<file path="src/rtl/oled_spi_arbiter_if.sv">
// Requester handshakes and SPI pins of oled_spi_arbiter, grouped for port use.
interface oled_spi_arbiter_if;
    logic       cmd_req;
    logic [7:0] cmd_byte;
    logic       cmd_dc;
    logic       cmd_grant;
    logic       cmd_done;
    logic       pix_req;
    logic [7:0] pix_byte;
    logic       pix_last;
    logic       pix_grant;
    logic       pix_done;
    logic       SPI_CLK;
    logic       SPI_MOSI;
    logic       SPI_CS;
    logic       data_command;
    logic       busy;

    modport slave (
        input  cmd_req, cmd_byte, cmd_dc, pix_req, pix_byte, pix_last,
        output cmd_grant, cmd_done, pix_grant, pix_done,
               SPI_CLK, SPI_MOSI, SPI_CS, data_command, busy
    );

    modport master (
        output cmd_req, cmd_byte, cmd_dc, pix_req, pix_byte, pix_last,
        input  cmd_grant, cmd_done, pix_grant, pix_done,
               SPI_CLK, SPI_MOSI, SPI_CS, data_command, busy
    );
endinterface

</file>
<file path="src/rtl/oled_spi_arbiter.sv">
// SPI mode-3 arbiter for an OLED panel: command bytes versus locked pixel bursts.
// Define OLED_ARB_RR_EN for round-robin arbitration in IDLE instead of command-first.
module oled_spi_arbiter #(
    parameter int CLK_DIV = 4
) (
    input  logic              clk,
    input  logic              reset,
    oled_spi_arbiter_if.slave bus
);

    localparam logic [2:0] IDLE  = 3'd0;
    localparam logic [2:0] SETUP = 3'd1;
    localparam logic [2:0] SHIFT = 3'd2;
    localparam logic [2:0] GAP   = 3'd3;
    localparam logic [2:0] HOLD  = 3'd4;
    localparam logic [7:0] DIV_LAST = 8'(CLK_DIV - 1);

    logic [2:0] state_q, state_d;
    logic [7:0] cnt_q, cnt_d;
    logic [3:0] half_q, half_d;
    logic [6:0] shreg_q, shreg_d;
    logic       owner_pix_q, owner_pix_d;
    logic       last_q, last_d;
    logic       lock_q, lock_d;
    logic       sclk_q, sclk_d;
    logic       mosi_q, mosi_d;
    logic       cs_n_q, cs_n_d;
    logic       dc_q, dc_d;
    logic       cmd_grant_q, cmd_grant_d;
    logic       pix_grant_q, pix_grant_d;
    logic       cmd_done_q, cmd_done_d;
    logic       pix_done_q, pix_done_d;
    logic       cnt_end;
    logic       pick_cmd;
    logic       pick_pix;
    logic [7:0] byte_sel;

`ifdef OLED_ARB_RR_EN
    logic       prio_pix_q, prio_pix_d;
`endif

    assign cnt_end  = (cnt_q == DIV_LAST);
    assign byte_sel = pick_pix ? bus.pix_byte : bus.cmd_byte;

    // Full arbitration only in IDLE; a locked burst offers the bus to the pixel side alone.
    always_comb begin
        pick_cmd = 1'b0;
        pick_pix = 1'b0;
        if (state_q == IDLE) begin
`ifdef OLED_ARB_RR_EN
            if (bus.cmd_req && bus.pix_req) begin
                pick_cmd = !prio_pix_q;
                pick_pix = prio_pix_q;
            end else begin
                pick_cmd = bus.cmd_req;
                pick_pix = bus.pix_req;
            end
`else
            pick_cmd = bus.cmd_req;
            pick_pix = bus.pix_req && !bus.cmd_req;
`endif
        end else if (state_q == HOLD || (state_q == GAP && cnt_end && lock_q)) begin
            pick_pix = bus.pix_req;
        end
    end

    always_comb begin
        state_d     = state_q;
        cnt_d       = cnt_q;
        half_d      = half_q;
        shreg_d     = shreg_q;
        owner_pix_d = owner_pix_q;
        last_d      = last_q;
        lock_d      = lock_q;
        sclk_d      = sclk_q;
        mosi_d      = mosi_q;
        cs_n_d      = cs_n_q;
        dc_d        = dc_q;
        cmd_grant_d = 1'b0;
        pix_grant_d = 1'b0;
        cmd_done_d  = 1'b0;
        pix_done_d  = 1'b0;
        case (state_q)
            IDLE: begin
                sclk_d = 1'b1;
                cs_n_d = 1'b1;
            end
            SETUP: begin
                if (cnt_end) begin
                    state_d = SHIFT;
                    cnt_d   = 8'd0;
                    half_d  = 4'd0;
                    sclk_d  = 1'b0;
                end else begin
                    cnt_d = cnt_q + 8'd1;
                end
            end
            SHIFT: begin
                if (!cnt_end) begin
                    cnt_d = cnt_q + 8'd1;
                end else if (half_q == 4'd15) begin
                    state_d    = GAP;
                    cnt_d      = 8'd0;
                    sclk_d     = 1'b1;
                    cmd_done_d = !owner_pix_q;
                    pix_done_d = owner_pix_q;
                    if (owner_pix_q && last_q) begin
                        lock_d = 1'b0;
                    end
                    cs_n_d = !(lock_q && !(owner_pix_q && last_q));
                end else begin
                    // Odd half ends on a falling SPI_CLK edge: present the next bit.
                    cnt_d  = 8'd0;
                    half_d = half_q + 4'd1;
                    sclk_d = !half_q[0];
                    if (half_q[0]) begin
                        mosi_d  = shreg_q[6];
                        shreg_d = {shreg_q[5:0], 1'b0};
                    end
                end
            end
            GAP: begin
                if (!cnt_end) begin
                    cnt_d = cnt_q + 8'd1;
                end else if (!lock_q) begin
                    state_d = IDLE;
                    cs_n_d  = 1'b1;
                end else if (!bus.pix_req) begin
                    state_d = HOLD;
                end
            end
            HOLD: begin
                sclk_d = 1'b1;
                cs_n_d = 1'b0;
            end
            default: begin
                state_d = IDLE;
            end
        endcase
        if (pick_cmd || pick_pix) begin
            state_d     = SETUP;
            cnt_d       = 8'd0;
            cs_n_d      = 1'b0;
            sclk_d      = 1'b1;
            owner_pix_d = pick_pix;
            mosi_d      = byte_sel[7];
            shreg_d     = byte_sel[6:0];
            dc_d        = pick_pix ? 1'b1 : bus.cmd_dc;
            last_d      = pick_pix && bus.pix_last;
            cmd_grant_d = pick_cmd;
            pix_grant_d = pick_pix;
            if (pick_pix && !bus.pix_last) begin
                lock_d = 1'b1;
            end
        end
    end

    always_ff @(posedge clk or negedge reset) begin
        if (!reset) begin
            state_q     <= IDLE;
            cnt_q       <= 8'd0;
            half_q      <= 4'd0;
            shreg_q     <= 7'd0;
            owner_pix_q <= 1'b0;
            last_q      <= 1'b0;
            lock_q      <= 1'b0;
            sclk_q      <= 1'b1;
            mosi_q      <= 1'b0;
            cs_n_q      <= 1'b1;
            dc_q        <= 1'b0;
            cmd_grant_q <= 1'b0;
            pix_grant_q <= 1'b0;
            cmd_done_q  <= 1'b0;
            pix_done_q  <= 1'b0;
        end else begin
            state_q     <= state_d;
            cnt_q       <= cnt_d;
            half_q      <= half_d;
            shreg_q     <= shreg_d;
            owner_pix_q <= owner_pix_d;
            last_q      <= last_d;
            lock_q      <= lock_d;
            sclk_q      <= sclk_d;
            mosi_q      <= mosi_d;
            cs_n_q      <= cs_n_d;
            dc_q        <= dc_d;
            cmd_grant_q <= cmd_grant_d;
            pix_grant_q <= pix_grant_d;
            cmd_done_q  <= cmd_done_d;
            pix_done_q  <= pix_done_d;
        end
    end

`ifdef OLED_ARB_RR_EN
    // Priority flips to the side that was not just granted.
    always_comb begin
        prio_pix_d = prio_pix_q;
        if (pick_cmd) begin
            prio_pix_d = 1'b1;
        end else if (pick_pix) begin
            prio_pix_d = 1'b0;
        end
    end

    always_ff @(posedge clk or negedge reset) begin
        if (!reset) begin
            prio_pix_q <= 1'b0;
        end else begin
            prio_pix_q <= prio_pix_d;
        end
    end
`endif

    assign bus.cmd_grant    = cmd_grant_q;
    assign bus.pix_grant    = pix_grant_q;
    assign bus.cmd_done     = cmd_done_q;
    assign bus.pix_done     = pix_done_q;
    assign bus.SPI_CLK      = sclk_q;
    assign bus.SPI_MOSI     = mosi_q;
    assign bus.SPI_CS       = cs_n_q;
    assign bus.data_command = dc_q;
    assign bus.busy         = (state_q != IDLE);

endmodule
</file>
<file path="src/flat_wrapper.sv">
// flat-port wrapper written by rule: the top's interface ports become plain ports
module oled_spi_arbiter_flat 
#(
    parameter int CLK_DIV = 4
)
  (clk, reset, bus_cmd_req, bus_cmd_byte, bus_cmd_dc, bus_pix_req, bus_pix_byte, bus_pix_last, bus_cmd_grant, bus_cmd_done, bus_pix_grant, bus_pix_done, bus_SPI_CLK, bus_SPI_MOSI, bus_SPI_CS, bus_data_command, bus_busy);
  oled_spi_arbiter_if bus_i ();
  input  logic clk;
  input  logic reset;
  input wire logic [$bits(bus_i.cmd_req)-1:0] bus_cmd_req;
  input wire logic [$bits(bus_i.cmd_byte)-1:0] bus_cmd_byte;
  input wire logic [$bits(bus_i.cmd_dc)-1:0] bus_cmd_dc;
  input wire logic [$bits(bus_i.pix_req)-1:0] bus_pix_req;
  input wire logic [$bits(bus_i.pix_byte)-1:0] bus_pix_byte;
  input wire logic [$bits(bus_i.pix_last)-1:0] bus_pix_last;
  output wire logic [$bits(bus_i.cmd_grant)-1:0] bus_cmd_grant;
  output wire logic [$bits(bus_i.cmd_done)-1:0] bus_cmd_done;
  output wire logic [$bits(bus_i.pix_grant)-1:0] bus_pix_grant;
  output wire logic [$bits(bus_i.pix_done)-1:0] bus_pix_done;
  output wire logic [$bits(bus_i.SPI_CLK)-1:0] bus_SPI_CLK;
  output wire logic [$bits(bus_i.SPI_MOSI)-1:0] bus_SPI_MOSI;
  output wire logic [$bits(bus_i.SPI_CS)-1:0] bus_SPI_CS;
  output wire logic [$bits(bus_i.data_command)-1:0] bus_data_command;
  output wire logic [$bits(bus_i.busy)-1:0] bus_busy;
  assign bus_i.cmd_req = bus_cmd_req;
  assign bus_i.cmd_byte = bus_cmd_byte;
  assign bus_i.cmd_dc = bus_cmd_dc;
  assign bus_i.pix_req = bus_pix_req;
  assign bus_i.pix_byte = bus_pix_byte;
  assign bus_i.pix_last = bus_pix_last;
  assign bus_cmd_grant = bus_i.cmd_grant;
  assign bus_cmd_done = bus_i.cmd_done;
  assign bus_pix_grant = bus_i.pix_grant;
  assign bus_pix_done = bus_i.pix_done;
  assign bus_SPI_CLK = bus_i.SPI_CLK;
  assign bus_SPI_MOSI = bus_i.SPI_MOSI;
  assign bus_SPI_CS = bus_i.SPI_CS;
  assign bus_data_command = bus_i.data_command;
  assign bus_busy = bus_i.busy;
  oled_spi_arbiter #(.CLK_DIV(CLK_DIV)) u_core (.clk(clk), .reset(reset), .bus(bus_i));
endmodule
</file>
<file path="config.mk">
export PLATFORM = ihp-sg13g2
export DESIGN_NAME = oled_spi_arbiter_flat
export DESIGN_NICKNAME = d
export VERILOG_FILES = /design/src/rtl/oled_spi_arbiter_if.sv /design/src/rtl/oled_spi_arbiter.sv /design/src/flat_wrapper.sv
export SDC_FILE = /design/constraint.sdc
export NUM_CORES = 1
export LEC_CHECK = 0
export ABC_AREA = 1
export CORE_UTILIZATION = 60
export DETAILED_ROUTE_END_ITERATION = 12
export DONT_BUFFER_PORTS = 1
export GPL_TIMING_DRIVEN = 0
export PLACE_DENSITY_LB_ADDON = 0.12
export SKIP_LAST_GASP = 1
export SLEW_MARGIN = 25
export SYNTH_ARGS = -nofsm -noshare
export SYNTH_HDL_FRONTEND = slang
export SYNTH_SLANG_ARGS = --single-unit
</file>
<file path="constraint.sdc">
create_clock -name clk -period 1.8 [get_ports clk]
set_input_delay 0.18 -clock clk [delete_from_list [all_inputs] [get_ports clk]]
set_output_delay 0.18 -clock clk [all_outputs]
set_load 0.01 [all_outputs]
</file>
# After elaboration in Yosys (flattened, before gate mapping)
# Cells that the tools add are included.
[word_totals]
memories = 0
word_cells = 123
latchBits = 0
output_inout_bits = 9
romBits = 0
ramBits = 0
ff_bits = 33
[classes]
n_shift = 0
n_eq_ne = 18
mux = 56
bitwise = 0
div_mod_pow = 0
order_cmp = 0
addsub = 2
n_reduce_logical = 32
mul = 0
[ops]
columns = ["cell", "count"]
rows = [
  ["2-to-1 mux 7 bit", 5],
  ["2-to-1 mux 1 bit", 32],
  ["2-to-1 mux 8 bit", 4],
  ["2-to-1 mux 3 bit", 7],
  ["one-hot mux 8 bit (2 select lines)", 1],
  ["2-to-1 mux 4 bit", 3],
  ["one-hot mux 3 bit (4 select lines)", 1],
  ["!= test 3 x 1 -> 1 bit, second input constant", 3],
  ["adder 8 x 1 -> 8 bit, second input constant", 1],
  ["== test 8 x 2 -> 1 bit, second input constant", 1],
  ["one-hot mux 4 bit (2 select lines)", 1],
  ["AND reduction 4 bit", 2],
  ["nonzero test 2 bit", 4],
  ["logical AND 1 bit", 7],
  ["== test 3 x 2 -> 1 bit, second input constant", 2],
  ["zero test 1 bit", 6],
  ["!= test 2 x 1 -> 1 bit, second input constant", 3],
  ["!= test 3 bit, second input constant", 2],
  ["AND reduction 6 bit", 1],
  ["nonzero test 3 bit", 2],
  ["AND reduction 5 bit", 1],
  ["nonzero test 5 bit", 1],
  ["adder 4 x 1 -> 4 bit, second input constant", 1],
  ["== test 4 bit, second input constant", 1],
  ["other kinds (13)", 16],
]

# Logic depth before layout (Yosys ltp)
# Gate-level depths: netlist of run 1.
[depth]
depth_word = 9
mapped_depth = 14

# Worst setup path after synthesis of run 1
# Ideal clock, no wire load.
[synth_path]
path_kind = "register -> register"
from = "reg u_core.cnt_q[0]"
to = "reg u_core.cnt_q[0]"
path_slack_ps = 539
stages_incl_launch_ff = 15
setup_ps = 119
arrival_time_ps = 1142
path_cell_list = "dfrbpq_1 > nand2_2 > inv_1 > nand2_1 > nor2_2 > nand2_1 > nand2_2 > nand2_2 > nand2_2 > nor2_2 > o21ai_1 > buf_2 > nand2_2 > nand2_1 > nand2_1"
[synth_via]
elab_chain_len = 9
elab_cells_between_ends = 15
cone_classes = "add/sub: 1; eq/ne: 2; mux: 6; reduce/logical: 6"
[synth_rtl]
columns = ["element", "line_no", "text"]
rows = [
  ["from (decl)", "oled_spi_arbiter.sv:19", "logic [7:0] cnt_q, cnt_d;"],
  ["from (signal assigned)", "oled_spi_arbiter.sv:177", "cnt_q <= cnt_d;"],
  ["== test 8 x 2 -> 1 bit", "oled_spi_arbiter.sv:42", "assign cnt_end = (cnt_q == DIV_LAST);"],
  ["logical AND 1 bit (2 in series)", "oled_spi_arbiter.sv:62", "end else if (state_q == HOLD || (state_q == GAP && cnt_end && lock_q)) begin"],
  ["logical OR 1 bit", "oled_spi_arbiter.sv:62", ""],
  ["2-to-1 mux 1 bit", "oled_spi_arbiter.sv:62", ""],
  ["2-to-1 mux 1 bit", "oled_spi_arbiter.sv:49", "if (state_q == IDLE) begin"],
  ["logical OR 1 bit", "oled_spi_arbiter.sv:140", "if (pick_cmd || pick_pix) begin"],
  ["!= test 3 bit (no source line) or nonzero test 3 bit (tied branches)", "-", ""],
  ["AND reduction 2 bit (no source line)", "-", ""],
]
# Parallel ways exist; a longest one is shown, timed or not. The select of a mux whose other input is x is not followed.
# A chain may end at the register's enable or synchronous reset.

# Final worst setup path of run 1
[layout_path]
from = "reg u_core.cnt_q[0]"
to = "reg u_core.cnt_q[5]"
# Same word-level chain as after synthesis.

==> metrics.md, run 1 <==
| Metric | Value |
|---|---|
| Placement Setup Slack | `0.0599 ns` |
| Worst hold endpoint | `u_core.lock_q` |
| Worst Hold Class | `input pin to flop` |
| CTS buffer count | `9` |
| Post-Layout Cell Count | `268` |
| Final Critical Period | `1.62 ns` |
| Largest family of logic cells by synthesized area | `simple AND/OR/NAND/NOR gates` |
| #FFs+latches synth | `33` |
| Final hold violations | `0` |
| First-pass GRT wire length | `9370 um` |
| Gpl congestion | `0.518` |
| Status | `finished clean` |
| Die Span Y | `109 um` |
| Metal4 WL | `200 um` |
| TritonCTS clock tree | `built` |
| PD cells | `750 nW/um^2` |
| Top-count cell post-synth | `nand2_1` |
| Hold Slack | `0.0361 ns` |
| Well-Tap Cells | `0` |
| Worst rel slew slack | `0.910` |
| IO Count | `31` |
| Share of cells above drive strength 1 | `0.0896` |
| # setup viols final | `0` |
| Nets@finish | `285` |
| DR DRC count | `0` |
| Vias per cell | `6.01` |
| Row count | `19` |
| Ant diodes | `0` |
| Starting Density | `0.625` |
| FMAX | `618 MHz` |
| Vias post-DR | `1610` |
| Worst r2r src | `u_core.cnt_q[0]` |
| Clock latency on the worst-skew pair | `0.23 ns` |
| Slew @ Worst Pin | `0.225 ns` |
| Distinct cells, synth | `22` |
| IO buf count | `0` |
| Setup Crit Path Kind | `flop to flop` |
| Top cell type's share of synthesized area | `0.490` |
| HPWL after DPL | `4260 um` |
| Most instantiated cells after synthesis | `nand2_1, inv_1, dfrbpq_1` |
| Netlist Area Pre-Place | `3300 um^2` |
| Cell taking the most area after synthesis | `dfrbpq_1` |
| Largest net degree at the start of global routing | `34` |
| Syn Nets | `262` |
| Max-fanout violation count | `0` |
| Static Leak | `124 nW` |
| Synthesized area per cell | `13.7 um^2` |
| Total die area | `11900 um^2` |
| XOR/XNOR Fraction of Synth Area | `0.0264` |
| CTS Hold Buffers Added | `0` |
| Critical Path RT | `1.91 ns` |
| Final Total Pwr | `0.00267 W` |
| Clk buf depth | `2` |
| Synth area leaders | `dfrbpq_1, nand2_1, o21ai_1` |
| Die Wd | `109 um` |
| Ys flop type | `dfrbpq_1` |
| Total grt overflow | `0` |
| Simple logic cell fraction of the synthesized area | `0.294` |
| Post-synthesis compound-gate area fraction | `0.120` |
| Vias in the first global route | `1605` |
| Final Max Slew Viols | `0` |
| Multiplexer area fraction after synthesis | `0` |
| Sequential area share after synthesis | `0.490` |
| Drt initial violations | `60` |
| Hold path startpoint | `bus_pix_last` |
| Worst-path clk slew | `0.04 ns` |
| Synth warn | `1` |
| Area Growth Syn to Fin | `7.92%` |
| H-tree depth | `3` |
| Critical Path Start | `u_core.cnt_q[0]` |
| Hold depth | `1` |
| Critical path data arrival time | `1.72 ns` |
| Total GRT Usage | `0.0710` |
| Max cap viols | `0` |
| Clock sink count | `33` |
| WL final | `5780 um` |
| Root buffer cell | `buf_4` |
| 1st-pass router iterations | `4` |
| Antenna violations before repair | `0` |
| Largest vdd supply drop | `12800 uV` |
| Crit end category | `flop` |
| CORE AREA | `5270 um^2` |
| Post-synthesis cell count | `240` |
| Placed Cells | `245` |
| Critical Path Source Type | `flop` |
| Setup slack, reg-to-reg | `0.18 ns` |
| WL Metal2 | `3130 um` |
| Max FO, Critical Path | `8` |
| Reg2reg end | `u_core.cnt_q[5]` |
| Final Cycle Share | `0.898` |
| Metal3 Wirelength | `2450 um` |
| Final WS setup | `0.183 ns` |
| Antenna Nets Post-Route | `0` |
| Fin Clk Skew | `0.00866 ns` |
| Average wire per standard cell | `21.6 um` |
| Cells on worst reg2reg path | `15` |
logic make-up after synthesis:
| family | Yosys count |
|---|---|
| XOR/XNOR | 6 |
| flip-flops | 33 |
| buffers and inverters | 40 |
| AND/OR/NAND/NOR | 119 |
| AO/OA/AOI/OAI | 42 |
sequential cells by signal, indices dropped and copies added (netlist names):
| register | flops |
|---|---|
| u_core.cnt_q | 8 |
| u_core.shreg_q | 7 |
| u_core.half_q | 4 |
| u_core.state_q | 3 |
| u_core.bus.SPI_CLK | 1 |
| u_core.bus.SPI_CS | 1 |
| u_core.bus.SPI_MOSI | 1 |
| u_core.bus.cmd_done | 1 |
| u_core.bus.cmd_grant | 1 |
| u_core.bus.data_command | 1 |
| u_core.bus.pix_done | 1 |
| u_core.bus.pix_grant | 1 |
| u_core.last_q | 1 |
| u_core.lock_q | 1 |
| u_core.owner_pix_q | 1 |
what timing repair did:
| action | CTS | global route |
|---|---|---|
| setup buffers | 0 | 7 |
| gates resized for setup | 0 | 2 |
| endpoints found under the setup margin | 0 | 8 |
stage by stage:
stage	util	TNS, ns	area [um^2]
detailed placement	0.632	0	3330
global placement	0.625	0	3300
finish	0.675	0	3560
global route	0.675	-0.000612	3560
CTS	0.664	0	3500
floorplan	-	0	3300
critical path: stages (launching register included):
cell and delay, ns:
dfrbpq_1 0.23, nand2_2 0.10, inv_1 0.05, nand2_1 0.07, nor2_2 0.12, nand2_1 0.08
nand2_2 0.05, nand2_2 0.10, nand2_2 0.10, nor2_2 0.06, o21ai_1 0.06, buf_2 0.10
buf_2 0.12, nand2_2 0.14, nand2_1 0.06, nand2_1 0.05
worst max-delay path by stage:
| stage | end | slack (ns) | cells after the start |
|---|---|---|---|
| floorplan | u_core.cnt_q[0] | 0.54 | 14 |
| global placement | u_core.cnt_q[3] | 0.21 | 11 |
| detailed placement | u_core.cnt_q[1] | 0.06 | 12 |
| CTS | u_core.cnt_q[1] | 0.05 | 12 |
| global route | u_core.cnt_q[5] | -0.0006 | 15 |
| finish | u_core.cnt_q[5] | 0.18 | 15 |
report_power, final:
group	switching, W	internal [W]	total, W
Sequential	0.000108	0.00134	0.00145
Clock	0.000187	0.000195	0.000382
Combinational	0.000536	0.000301	0.000837
layer usage:
layer / up-vias / track usage / share of wire
Metal1: 850 / - / -
Metal2: 718 / 0.192 / 0.54
Metal3: 42 / 0.104 / 0.42
Metal4: 0 / 0.000402 / 0.035
Metal5: - / 0 / 0
layout make-up:
cell class,count,area (um^2)
Timing Repair Buffer,12,88.9
Clock buffer,9,131
Inverter,36,198
Buffer,4,30.8
Clock inverter,7,38.1
Multi-Input combinational cell,167,1460
Fill cell,263,1710
Sequential cell,33,1620
layout by cell type, fill, tap and decap left out:
| cell type | instances |
|---|---|
| and2_1 | 2 |
| buf_4 | 9 |
| nand4_1 | 1 |
| a21oi_2 | 1 |
| a22oi_1 | 6 |
| o21ai_1 | 28 |
| a21oi_1 | 7 |
| inv_1 | 42 |
| buf_1 | 14 |
| nor2_1 | 27 |
| nor3_1 | 7 |
| nor3_2 | 1 |
| xnor2_1 | 6 |
| dfrbpq_1 | 33 |
| nand2_2 | 5 |
| nor2b_1 | 1 |
| nand2b_1 | 4 |
| nand3_1 | 16 |
| inv_2 | 1 |
| nand2_1 | 49 |
| nand3b_1 | 1 |
| buf_2 | 2 |
| nor2_2 | 5 |
(Power assumes the default switching activity.)
==> inputs of run 2 (changes only) <==
--- a/config.mk
+++ b/config.mk
@@ -9,7 +9,7 @@
 export CORE_UTILIZATION = 60
 export DETAILED_ROUTE_END_ITERATION = 12
 export DONT_BUFFER_PORTS = 1
-export GPL_TIMING_DRIVEN = 0
+export GPL_TIMING_DRIVEN = 1
 export PLACE_DENSITY_LB_ADDON = 0.12
 export SKIP_LAST_GASP = 1
 export SLEW_MARGIN = 25
==> metrics.md, run 2 (synthesis results as in run 1) <==
| Metric | Value |
|---|---|
| Worst Hold Class | `input pin to flop` |
| TritonCTS clock tree | `built` |
| Hold Slack | `0.0370 ns (+0.000904 ns)` |
| Final Max Slew Viols | `0 (unchanged)` |
| Setup slack, reg-to-reg | `0.23 ns (+0.05 ns)` |
| Gpl congestion | `0.524 (+1.1%)` |
| DR DRC count | `0 (unchanged)` |
| Ant diodes | `0 (unchanged)` |
| Setup Crit Path Kind | `flop to flop` |
| Clk buf depth | `2 (unchanged)` |
| Well-Tap Cells | `0 (unchanged)` |
| Final Util | `0.661 (-0.0138)` |
| CORE AREA | `5270 um^2 (unchanged)` |
| Vias post-DR | `1565 (-2.8%)` |
| Vias in the first global route | `1542 (-3.9%)` |
| Biggest regs | `u_core.cnt_q (8), u_core.shreg_q (7), u_core.half_q (4)` |
| Area Growth Syn to Fin | `5.72%` |
| Status | `finished clean` |
| Total Neg Setup Slack | `0 ns (unchanged)` |
| Total GRT Usage | `0.0697 (-0.00129)` |
| H-tree depth | `3 (unchanged)` |
| Commonest non-fill, non-tap cell in the layout | `nand2_1` |
| Antenna Nets Post-Route | `0 (unchanged)` |
| Most frequent cells in the layout | `nand2_1, inv_1, dfrbpq_1, nor2_1, o21ai_1` |
| Drt initial violations | `123 (+110%)` |
| IO Count | `31 (unchanged)` |
| Static Leak | `127 nW (+2.6%)` |
| HPWL after DPL | `4330 um (+1.5%)` |
| Max FO, Critical Path | `8 (unchanged)` |
| Worst-path clk slew | `0.05 ns (about the same)` |
| # setup viols final | `0 (unchanged)` |
| First-pass GRT wire length | `9210 um (-1.7%)` |
| Die Wd | `109 um (unchanged)` |
| Final Critical Period | `1.57 ns (-0.0510 ns)` |
| Top reg by flops | `u_core.cnt_q` |
| RSZ-0062 raised after global routing | `false` |
| Crit end category | `flop` |
| WL final | `5720 um (-1.1%)` |
| Clock sink count | `33 (unchanged)` |
| Largest net degree at the start of global routing | `34 (unchanged)` |
| Root buffer cell | `buf_4` |
| Critical path data arrival time | `1.66 ns (-0.06 ns)` |
| Starting Density | `0.625 (unchanged)` |
| Max-fanout violation count | `0 (unchanged)` |
| Post_cts resized | `0 (unchanged)` |
| PD cells | `755 nW/um^2 (+0.60%)` |
| CTS buffer count | `9 (unchanged)` |
| Final Total Pwr | `0.00263 W (-1.5%)` |
| Total die area | `11900 um^2 (unchanged)` |
| Average wire per standard cell | `22.1 um (+2.4%)` |
| IO buf count | `0 (unchanged)` |
| Max cap viols | `0 (unchanged)` |
| CTS Hold Buffers Added | `0 (unchanged)` |
| Row count | `19 (unchanged)` |
| FMAX | `638 MHz (+3.3%)` |
| Slew @ Worst Pin | `0.233 ns (+0.00806 ns)` |
| Largest vdd supply drop | `5330 uV (-58%)` |
| Critical Path Source Type | `flop` |
| Fin Clk Skew | `0.00819 ns (-0.000470 ns)` |
| Total grt overflow | `0 (unchanged)` |
| Worst rel slew slack | `0.907 (-0.00321)` |
| Clock latency on the worst-skew pair | `0.22 ns (about the same)` |
| Max FFs per register | `8 (unchanged)` |
| Final hold violations | `0 (unchanged)` |
| 1st-pass router iterations | `4 (unchanged)` |
| Antenna violations before repair | `0 (unchanged)` |
| Final Cycle Share | `0.870 (-0.0283)` |
| Share of cells above drive strength 1 | `0.0811 (-0.00847)` |
| Die Span Y | `109 um (unchanged)` |
| Critical Path RT | `1.90 ns (about the same)` |
| Postcts setup bufs | `0 (unchanged)` |
| Nets@finish | `276 (-3.2%)` |
| Vias per cell | `6.04 (+0.58%)` |
run 2: cell count changes in the layout (fill, tap and decap cells not counted), sizes merged:
cell  delta
buf      -9
run 2: routing by layer:
metal	share of wire	global-route usage	wire [um]
Metal2	0.54	0.188	3080
Metal4	0.040	0.000804	226
Metal3	0.42	0.102	2410
Metal5	0	0	0
run 2: worst paths after layout:
check	from	to	depth (start not counted)
setup / recovery	u_core.state_q[2]	u_core.shreg_q[1]	12
hold / removal	bus_pix_last	u_core.lock_q	1
setup reg to reg	u_core.state_q[2]	u_core.shreg_q[1]	12
hold reg to reg	u_core.owner_pix_q	u_core.bus.cmd_done	1
max in group asynchronous	reset	u_core.bus.cmd_grant	0
min in group asynchronous	reset	u_core.state_q[2]	0
run 2: layout make-up:
type / instances / area (um^2)
fillers: 273 / 1790
flip-flops and latches: 33 / 1620
multi-input cells: 167 / 1450
inverters: 36 / 198
clock buffers: 9 / 131
repair buffers: 7 / 50.8
clock inverters: 7 / 38.1
run 2: power by group:
| group | total, W | internal, W | switching, W |
|---|---|---|---|
| Sequential | 0.00146 | 0.00134 | 0.000112 |
| Clock | 0.000377 | 0.000195 | 0.000183 |
| Combinational | 0.000800 | 0.000271 | 0.000528 |
run 2: metrics by stage:
step                      instance area, um^2  setup WS (ns)  cells
after global placement                   3320          0.331    243
after global routing                     3490         0.0347    259
after floorplan                          3300          0.539    240
after CTS                                3490          0.250    259
after detailed placement                 3320          0.263    243
final                                    3490          0.234    259
run 2: critical path, stage by stage (launching register included):
cell and delay [ns]:
dfrbpq_1 0.24, inv_1 0.07, nand3_1 0.15, nor2_1 0.12, nand2_1 0.09, nand2_2 0.05
nand2_2 0.06, buf_1 0.14, buf_1 0.16, inv_1 0.13, a22oi_1 0.07, and2_1 0.08
a21oi_1 0.07
==> inputs of run 3 (changes only) <==
--- a/config.mk
+++ b/config.mk
@@ -5,12 +5,11 @@
 export SDC_FILE = /design/constraint.sdc
 export NUM_CORES = 1
 export LEC_CHECK = 0
-export ABC_AREA = 1
 export CORE_UTILIZATION = 60
 export DETAILED_ROUTE_END_ITERATION = 12
 export DONT_BUFFER_PORTS = 1
 export GPL_TIMING_DRIVEN = 1
-export PLACE_DENSITY_LB_ADDON = 0.12
+export PLACE_DENSITY = 0.79
 export SKIP_LAST_GASP = 1
 export SLEW_MARGIN = 25
 export SYNTH_ARGS = -nofsm -noshare
==> metrics.md, run 3 <==
| Metric | Value |
|---|---|
| Status | `finished clean` |
| Worst rel slew slack | `0.879 (-0.0284)` |
| TritonCTS clock tree | `built` |
| Clock latency on the worst-skew pair | `0.22 ns (about the same)` |
| Net Sw Power | `0.000684 W (-17%)` |
| IO Count | `31 (unchanged)` |
| WL final | `6170 um (+8.0%)` |
| Postcts setup bufs | `0 (unchanged)` |
| Vias in the first global route | `1613 (+4.6%)` |
| Multi-input logic area | `1600 um^2 (+10%)` |
| Final Critical Period | `1.47 ns (-0.0982 ns)` |
| Fillers | `250 (-8.4%)` |
| Largest net degree at the start of global routing | `34 (unchanged)` |
| Max FFs per register | `8 (unchanged)` |
| Synth area leaders | `dfrbpq_1, a22oi_1, nand2_1` |
| Max FO, Critical Path | `6 (-2)` |
| Worst-path clk slew | `0.04 ns (about the same)` |
| Total grt overflow | `0 (unchanged)` |
| Worst Hold Class | `input pin to flop` |
| H-tree depth | `3 (unchanged)` |
| Ant diodes | `0 (unchanged)` |
| Biggest regs | `u_core.cnt_q (8), u_core.shreg_q (7), u_core.half_q (4)` |
| #FFs+latches synth | `33 (unchanged)` |
| Netlist Area Pre-Place | `3350 um^2 (+1.5%)` |
| Total die area | `12000 um^2 (+1.0%)` |
| Logic pwr share | `0.249 (-0.055)` |
| Ys flop type | `dfrbpq_1` |
| Syn Nets | `236 (-9.9%)` |
| Final Max Slew Viols | `0 (unchanged)` |
| Most instantiated cells after synthesis | `dfrbpq_1, nand2_1, nor2_1` |
| Largest vdd supply drop | `4950 uV (-7.0%)` |
| Die Wd | `110 um (+0.52%)` |
| Hold path startpoint | `bus_pix_last` |
| Fin Clk Skew | `0.00721 ns (-0.000976 ns)` |
| Register area | `1620 um^2 (unchanged)` |
| Synthesized area per cell | `15.7 um^2 (+14%)` |
| Cell taking the most area after synthesis | `dfrbpq_1` |
| Switching share of power | `0.277 (-0.0359)` |
| Slew @ Worst Pin | `0.304 ns (+0.0713 ns)` |
| Post-synthesis cell count | `214 (-11%)` |
| PD cells | `693 nW/um^2 (-8.2%)` |
| Gpl congestion | `0.497 (-5.2%)` |
| Total Neg Setup Slack | `0 ns (unchanged)` |
| Well-Tap Cells | `0 (unchanged)` |
| Final Cycle Share | `0.816 (-0.0546)` |
| Cells on worst reg2reg path | `6 (-6)` |
| Pint | `0.00179 W (-1.1%)` |
| Worst r2r src | `u_core.cnt_q[5]` |
| Max-fanout violation count | `0 (unchanged)` |
| Critical Path Source Type | `flop` |
| Vias post-DR | `1625 (+3.8%)` |
| Final hold violations | `0 (unchanged)` |
| Hold depth | `1 (unchanged)` |
| Top-count cell post-synth | `dfrbpq_1` |
| Critical Path RT | `1.90 ns (about the same)` |
| Setup slack, reg-to-reg | `0.33 ns (+0.10 ns)` |
| Nets@finish | `253 (-8.3%)` |
| Antenna violations before repair | `0 (unchanged)` |
| Part of the power in registers | `0.597 (+0.044)` |
| Average wire per standard cell | `26.2 um (+19%)` |
| Share of cells above drive strength 1 | `0.0636 (-0.0175)` |
| Crit end category | `flop` |
| Synth warn | `1 (unchanged)` |
| Top cell type's share of synthesized area | `0.483 (-0.00737)` |
| Drt initial violations | `68 (-45%)` |
| Area Growth Syn to Fin | `6.55%` |
| Max cap viols | `0 (unchanged)` |
| Clk buf depth | `2 (unchanged)` |
| HPWL after DPL | `4580 um (+5.8%)` |
| Critical path data arrival time | `1.57 ns (-0.09 ns)` |
| Row count | `19 (unchanged)` |
| Distinct cells, synth | `30 (+36%)` |
| Sequential area share after synthesis | `0.483 (-0.00737)` |
| CORE AREA | `5340 um^2 (+1.3%)` |
| Starting Density | `0.627 (+0.00144)` |
| Crit path max-delay cell type | `or4_1` |
| Hold Slack | `0.0427 ns (+0.00570 ns)` |
| Die Span Y | `110 um (+0.52%)` |
| Power share of the clock group | `0.153 (+0.010)` |
| Commonest non-fill, non-tap cell in the layout | `dfrbpq_1` |
| Most frequent cells in the layout | `dfrbpq_1, nand2_1, inv_1, nor2_1` |
| RSZ-0062 raised after global routing | `false` |
| Worst hold endpoint | `u_core.lock_q` |
| # setup viols final | `0 (unchanged)` |
| 1st-pass router iterations | `4 (unchanged)` |
| Total GRT Usage | `0.0746 (+0.00497)` |
| Crit path cell chain | `or4_1 -> nor4_2 -> a21oi_2 -> buf_1 -> or2_1 -> a21oi_1` |
| Max stage delay on crit path | `0.29 ns (+0.05 ns)` |
| Root buffer cell | `buf_4` |
| FMAX | `681 MHz (+6.7%)` |
| First-pass GRT wire length | `10000 um (+8.9%)` |
| CTS buffer count | `9 (unchanged)` |
| Clock sink count | `33 (unchanged)` |
| DR DRC count | `0 (unchanged)` |
| IO buf count | `0 (unchanged)` |
| Top reg by flops | `u_core.cnt_q` |
| Post_cts resized | `0 (unchanged)` |
| Reg2reg end | `u_core.bus.SPI_CLK` |
| Static Leak | `131 nW (+2.9%)` |
| Setup Crit Path Kind | `flop to flop` |
| Vias per cell | `6.89 (+14%)` |
| Antenna Nets Post-Route | `0 (unchanged)` |
## run 3: kinds of logic after synthesis
family,share of synthesized area
DFF,0.483
xor gates and xnor gates,0.0260
muxes,0.0217
buffers and inverters,0.0390
and+or+nand+nor,0.275
AOI/OAI and AO/OA,0.155
## run 3: worst max-delay path by stage
stage,start,cells after the start,end,slack [ns]
after floorplan,u_core.cnt_q[3],5,u_core.bus.SPI_CLK,0.59
after global placement,u_core.cnt_q[3],6,u_core.bus.SPI_CLK,0.40
after detailed placement,u_core.cnt_q[3],6,u_core.bus.SPI_CLK,0.36
after CTS,u_core.cnt_q[3],6,u_core.bus.SPI_CLK,0.35
after global routing,u_core.cnt_q[5],7,u_core.shreg_q[2],0.23
final,u_core.cnt_q[5],6,u_core.bus.SPI_CLK,0.33
## run 3: final cells by class
cell class	count	share of cell area
clock inverters	7	0.0107
multi-input cells	161	0.449
clock buffers	9	0.0366
inverters	13	0.0214
flip-flops and latches	33	0.453
repair buffers	13	0.0295
## run 3: power groups by stage
stage,Clock [W],Sequential [W],Combinational [W]
3_3_place_gp,0,0.00148,0.000577
6_report,0.000379,0.00148,0.000617
4_1_cts,0.000387,0.00148,0.000605
3_5_place_dp,0,0.00149,0.000600
5_1_grt,0.000422,0.00150,0.000689
2_1_floorplan,0,0.00144,0.000492
## run 3: routing by layer
layer / wire length, um / vias to the layer above / global-route usage / share of wire
Metal1: - / 821 / - / -
Metal2: 3070 / 742 / 0.193 / 0.50
Metal3: 2840 / 62 / 0.114 / 0.46
Metal4: 262 / 0 / 0.00120 / 0.042
Metal5: 0 / - / 0 / 0
## run 3: repair_timing
item / CTS / global route
hold buffers: 0 / 1
setup endpoints to repair: 0 / 0
hold endpoints to repair: 0 / 1
## run 3: metrics by stage
stage	cells	power (W)	util	worst slack [ns]	instance area, um^2
2_1_floorplan	214	0.00193	-	0.591	3350
3_3_place_gp	219	0.00206	0.633	0.405	3380
3_5_place_dp	219	0.00209	0.633	0.356	3380
4_1_cts	235	0.00247	0.665	0.346	3550
5_1_grt	236	0.00261	0.668	0.228	3570
6_report	236	0.00247	0.668	0.332	3570
## run 3: critical path, delay by kind of cell, from the launching register on
family | cells | cell delay, ns
AOI/OAI and AO/OA | 2 | 0.26
and+or+nand+nor | 3 | 0.71
buffers and inverters | 1 | 0.17
DFF | 1 | 0.21
